## config.mk

```make
export PLATFORM = ihp-sg13g2
export DESIGN_NAME = bf_chk_stable
export DESIGN_NICKNAME = d
export VERILOG_FILES = /design/src/rtl/bf_resp_checker_pkg.sv /design/src/rtl/bf_resp_checker_stable.sv
export SDC_FILE = /design/constraint.sdc
export NUM_CORES = 1
export LEC_CHECK = 0
export ABC_AREA = 1
export BUFFER_PORTS_ARGS = -buffer_cell sg13g2_buf_2
export CORE_AREA = 18 18 81 84
export CTS_CLUSTER_SIZE = 6
export DETAILED_ROUTE_END_ITERATION = 7
export DIE_AREA = 0 0 99 102
export PLACE_DENSITY = 0.37
export REMOVE_ABC_BUFFERS = 1
export SLEW_MARGIN = 20
export SYNTH_ARGS = -nofsm -noshare
export SYNTH_HDL_FRONTEND = slang
export SYNTH_SLANG_ARGS = --single-unit
```

## constraint.sdc

```tcl
create_clock -name clk -period 0.84 [get_ports clk]
set_input_delay 0.084 -clock clk [delete_from_list [all_inputs] [get_ports clk]]
set_output_delay 0.084 -clock clk [all_outputs]
set_load 0.05 [all_outputs]
```

## src/rtl/bf_resp_checker_pkg.sv

```systemverilog
// Shared types and constants for the boolean-function response checker.
// Optional build macro: BF_RESP_CHECKER_HALT_ON_ERR_EN (see bf_resp_checker).
package bf_chk_pkg;

  localparam int VEC_W     = 3;
  localparam int LUT_DEPTH = 8;

  localparam logic [LUT_DEPTH-1:0] MAJ3_TT = 8'hE8;

  typedef logic [VEC_W-1:0] vec_t;

  typedef enum logic [1:0] {
    ST_IDLE,
    ST_RUN,
    ST_DONE
  } state_t;

endpackage

```

## src/rtl/bf_resp_checker_stable.sv

```systemverilog
// Samples {a,b,c,x} and emits one chk_evt per window stable for SETTLE
// cycles; clr restarts the stability count.
module bf_chk_stable
  import bf_chk_pkg::*;
#(
  parameter int SETTLE = 2
) (
  input  logic clk,
  input  logic rst,
  input  logic clr,
  input  logic a,
  input  logic b,
  input  logic c,
  input  logic x,
  output vec_t vec,
  output logic x_s,
  output logic chk_evt
);

  localparam logic [3:0] SET_C = 4'(SETTLE);

  logic [3:0] samp_q, samp_d;
  logic [3:0] stab_q, stab_d;
  logic       evt_q, evt_d;

  always_comb begin
    samp_d = {a, b, c, x};
    stab_d = stab_q;
    if (clr || samp_d != samp_q) begin
      stab_d = '0;
    end else if (stab_q != SET_C) begin
      stab_d = stab_q + 4'd1;
    end
    // fire only on the edge the count first reaches SETTLE
    evt_d = (stab_d == SET_C) && (stab_q != SET_C);
  end

  always_ff @(posedge clk) begin
    if (rst) begin
      samp_q <= '0;
      stab_q <= '0;
      evt_q  <= 1'b0;
    end else begin
      samp_q <= samp_d;
      stab_q <= stab_d;
      evt_q  <= evt_d;
    end
  end

  assign vec     = samp_q[3:1];
  assign x_s     = samp_q[0];
  assign chk_evt = evt_q;

endmodule

```

# After elaboration in Yosys (flattened, before gate mapping)
# Index checks and enable logic that the tools add are counted.
# classes
n_bitwise	0
n_lt_le_gt_ge	0
n_reduce_logical	2
n_addsub	1
eq_ne	3
mul	0
div_mod_pow	0
shifts	0
n_mux	2
# ops
operator	count
2-to-1 mux 4 bit	2
adder 4 x 1 -> 4 bit (second input constant)	1
equality test 4 x 2 -> 1 bit (second input constant)	1
!= test 4 x 2 -> 1 bit (second input constant)	1
!= test 4 bit	1
logical AND 1 bit	1
logical OR 1 bit	1
# word_totals
output_inout_bits	5
regBits	9
mem_bits_rw	0
in_bits	7
latchBits	0
word_cells	11
mem_count	0
mem_bits_ro	0

# Depth between registers and ports, before layout
# logic_depth
word_depth	5
depth_mapped	6
depth_no_buf	6

# Worst setup path before layout
# OpenSTA, ideal clock, no wires.
# synth_path
path_type	register to register
start	register samp_q[0]
end	register evt_q, in the netlist chk_evt
synth_period_minus_slack_ps	797
slack_ps	43
setup_time_ps	122
required_time_ps	718
arrival_time_ps	675
path_buffers	0
path_stages_with_launch	6
cell_sequence	dfrbpq_1 > nor2_2 > nor2_1 > nor2b_2 > nand2_2 > nor2_1
# synth_via
elab_chain_cells	5
# synth_rtl
element	line	source
start, declared	bf_resp_checker_stable.sv:22	logic [3:0] samp_q, samp_d;
start signal, assigned	bf_resp_checker_stable.sv:44	samp_q <= samp_d;
!= test 4 bit	bf_resp_checker_stable.sv:29	if (clr || samp_d != samp_q) begin
logical OR 1 bit	bf_resp_checker_stable.sv:29	
2-to-1 mux 4 bit	bf_resp_checker_stable.sv:29	
equality test 4 x 2 -> 1 bit	bf_resp_checker_stable.sv:35	evt_d = (stab_d == SET_C) && (stab_q != SET_C);
logical AND 1 bit	bf_resp_checker_stable.sv:35	
end signal, assigned	bf_resp_checker_stable.sv:46	evt_q <= evt_d;
end, declared	bf_resp_checker_stable.sv:24	logic evt_q, evt_d;
# No other way between the ends.
# A chain may end at the register's enable or synchronous reset.

# Final worst setup path
# Ends and elaborated chain as after synthesis.

==> results by group <==
Run status
  • Status: complete, no violations

Floorplanning
  • Row cnt: 17
  • N_taps: 0
  • DIE AREA: 10,100 sq um
  • Chip width: between 90 and 100 microns
  • Starting Density: 19.59%
  • Die height: 102 microns
  • I/O pin count: 12
  • Core Area: 4010 sq um

Synthesis
  • Fraction of synthesized area in multiplexers: 0%
  • Avg Inst Size Synth: 15.71 sq um
  • Synth Warn #: 1
  • Synth area leader: dfrbpq_1
  • Flops & latches, synth: 9
  • Post-synth top area share: 56.12%
  • Synth cell types: 19
  • Synth Cell Area: 785.6 sq um
  • Register area share after synthesis: a little under three fifths
  • Compound-Gate Fraction of Synth Area: 5.081%
  • Largest family of logic cells by synthesized area: simple AND/OR/NAND/NOR gates
  • Top area cells in the synthesized netlist: dfrbpq_1 56%, nor2_1 9.2%, nand2_1 4.6%
  • Simple logic cell fraction of the synthesized area: a little under a third
  • XOR/XNOR Fraction of Synth Area: about 1.8%
  • Syn Inst Count: 50

Clock network
  • Worst skew pair latency: 160 ps
  • CTS tree: done
  • Clock tree buffer depth: 2
  • CTS buffer count: 3
  • CTS Root Cell: buf_2
  • Post-CTS Setup Inserts: 0
  • Clock slew at reported path FFs: around 60 ps
  • Sinks on Clock Net: 9
  • Post_cts resized: 0
  • Post-cts hold buffer count: 0
  • H-tree depth: 1

Worst hold path
  • Worst Hold Class: input port to flop

Place
  • Placer Congestion: 0.4355
  • Post-DP HPWL: 1.021 mm
  • PortBufs: 11

Pwr
  • Tot Pwr: about 830 uW
  • VDD IR-drop max: roughly 0.0021 V
  • P_leak: between 150 and 200 nW
  • PD cells: 852.5 nW/um^2

Worst setup path
  • Most used cell, CP: nor2_1
  • CP Class: flop to flop
  • Critical Path RT: 870 ps
  • R2r setup slk: 130 ps
  • Worst Path Max Fanout: 5
  • Critical path, cell by cell: nor2_2 -> nor2_1 -> nor2b_2 -> nand2_2 -> nor2_1
  • Reg2Reg Capture Point: chk_evt$_SDFF_PP0_
  • Buf+Inv Stages, Crit Path: 0
  • FF-to-FF path depth: 5
  • Crit path depth: 5
  • Critical Path Slowest Stage Cell: dfrbpq_1
  • Worst EP arrival: 740 ps
  • CP Capture Point: chk_evt$_SDFF_PP0_
  • FF-to-FF Start: samp_q[0]$_SDFF_PP0_
  • Crit-path leading delay family: simple AND/OR/NAND/NOR gates
  • Crit. End Element: flop
  • Nature of the critical path startpoint: flop
  • Crit path from: samp_q[0]$_SDFF_PP0_
  • Worst path max stage delay: 220 ps

GRT
  • Initial antenna violation count: 0
  • GRT Residual Overflow: 0
  • First-pass GRT wire length: 2.001 mm
  • Total GRT Usage: under 10%
  • Largest net degree at the start of global routing: 9
  • Vias in the first global route: roughly 320

Cells and area
  • Antenna Cells: 0
  • Post-layout nets: just over 80
  • Share of cells above drive strength 1: 26.03%
  • Layout area overhead: 24.25%

STA
  • Min cycle time layout: 706.1 ps
  • Final Skew: 4.543 ps
  • Max-fanout violation count: 0
  • Setup tns final: 0 ps
  • Least-Margin Pin Slew: 137.9 ps
  • Max_slew headroom: 94.50%
  • RSZ-0062 raised after global routing: no
  • Final Hold Viols: 0
  • Fmax: approximately 1.4 GHz
  • Max Slew Vio Count: 0
  • Setup-failing EPs final: 0
  • Fin crit share: a little over four fifths

Drt
  • DRT antenna net count: 0
  • Wire length per cell: roughly 17 microns
  • DRT iter0 DRCs: 6
  • Vias post-DR: roughly 320
  • Wirelength, routed: ~1.2 mm
  • First-pass iteration count of the detailed router: 2
  • Vias per cell: 4.370
  • Residual DRC: 0

Run
  • Max Cap Violations: 0
[report_power, final]
part / switching (mW) / total [mW] / internal [mW]
combinational: 0.0417 / 0.0690 / 0.0272
sequential: 0.00439 / 0.590 / 0.586
clock: 0.0983 / 0.173 / 0.0747
total: 0.144 / 0.832 / 0.688
[synthesized netlist by cell type]
| master | number |
|---|---|
| a21o_1 | 1 |
| a21oi_1 | 3 |
| and2_1 | 1 |
| dfrbpq_1 | 9 |
| inv_1 | 5 |
| inv_2 | 1 |
| inv_4 | 1 |
| nand2_1 | 5 |
| nand2_2 | 1 |
| nand2b_1 | 1 |
| nand3_1 | 4 |
| nand3b_1 | 1 |
| nor2_1 | 10 |
| nor2_2 | 1 |
| nor2b_1 | 2 |
| nor2b_2 | 1 |
| nor3_1 | 1 |
| tiehi | 1 |
| xnor2_1 | 1 |
[registers in the layout, indices dropped and copies added (netlist names)]
signal,count
samp_q,4
chk_evt,1
stab_q,4
[through the flow]
step / util (%) / cell area [sq um] / setup slack (ps) / hold slack, ps / std cells
2_1_floorplan: - / 843.7 / 43.31 / 136.8 / 58
5_1_grt: 24.34 / 976.1 / 13.73 / 57.66 / 73
3_5_place_dp: 23.53 / 943.5 / 135.6 / 243.0 / 69
4_1_cts: 24.34 / 976.1 / 112.6 / 64.07 / 73
6_report: 24.34 / 976.1 / 133.9 / 68.82 / 73
3_3_place_gp: 23.53 / 943.5 / 127.6 / 242.3 / 69
[cell families after synthesis]
family | count (synthesis)
compound gates | 4
other cells | 1
flops | 9
buf+inv | 7
xor+xnor | 1
simple gates | 28
[cell usage in the layout (no fill, tap or decap)]
| cell | n |
|---|---|
| nor2b_2 | 1 |
| nor2_1 | 10 |
| dfrbpq_1 | 9 |
| xnor2_1 | 1 |
| nor2_2 | 1 |
| nand2_2 | 1 |
| nand3b_1 | 1 |
| nor3_1 | 1 |
| nand2b_1 | 1 |
| nor2b_1 | 2 |
| inv_4 | 1 |
| tiehi | 9 |
| inv_1 | 6 |
| inv_2 | 1 |
| buf_2 | 14 |
| a21oi_1 | 3 |
| nand2_1 | 5 |
| nand3_1 | 4 |
| and2_1 | 1 |
| a21o_1 | 1 |
[worst min-delay path by stage]
| stage | depth (start not counted) | startpoint | slack, ps | endpoint |
|---|---|---|---|---|
| global route | 3 | x | 60 | samp_q[0]$_SDFF_PP0_ |
| detailed placement | 3 | x | 240 | samp_q[0]$_SDFF_PP0_ |
| floorplan | 1 | rst | 140 | samp_q[2]$_SDFF_PP0_ |
| global placement | 3 | x | 240 | samp_q[0]$_SDFF_PP0_ |
| CTS | 3 | x | 60 | samp_q[0]$_SDFF_PP0_ |
| finish | 3 | x | 70 | samp_q[0]$_SDFF_PP0_ |
[tightest hold or removal path: stages]
cell and delay (ps):
buf_2 70, inv_4 30, nor2_1 30
[metal layers]
layer | vias to the layer above | wire length (microns) | track usage [%]
Metal4 | 0 | 0 | 0
Metal3 | 0 | 550 | 3.159
Metal2 | 121 | 687 | 4.748
Metal1 | 198 | - | -
Metal5 | - | 0 | 0
[layout make-up]
cell class                 count  area, sq um
sequential                     9        440.9
timing repair buffer          11        99.79
fill                         298         3034
clock buffer                   3        27.22
inverter                       7        45.36
multi-input combinational     33        292.1
clock inverter                 1        5.443
tie                            9        65.32
Power figures use the tool's default switching activity.
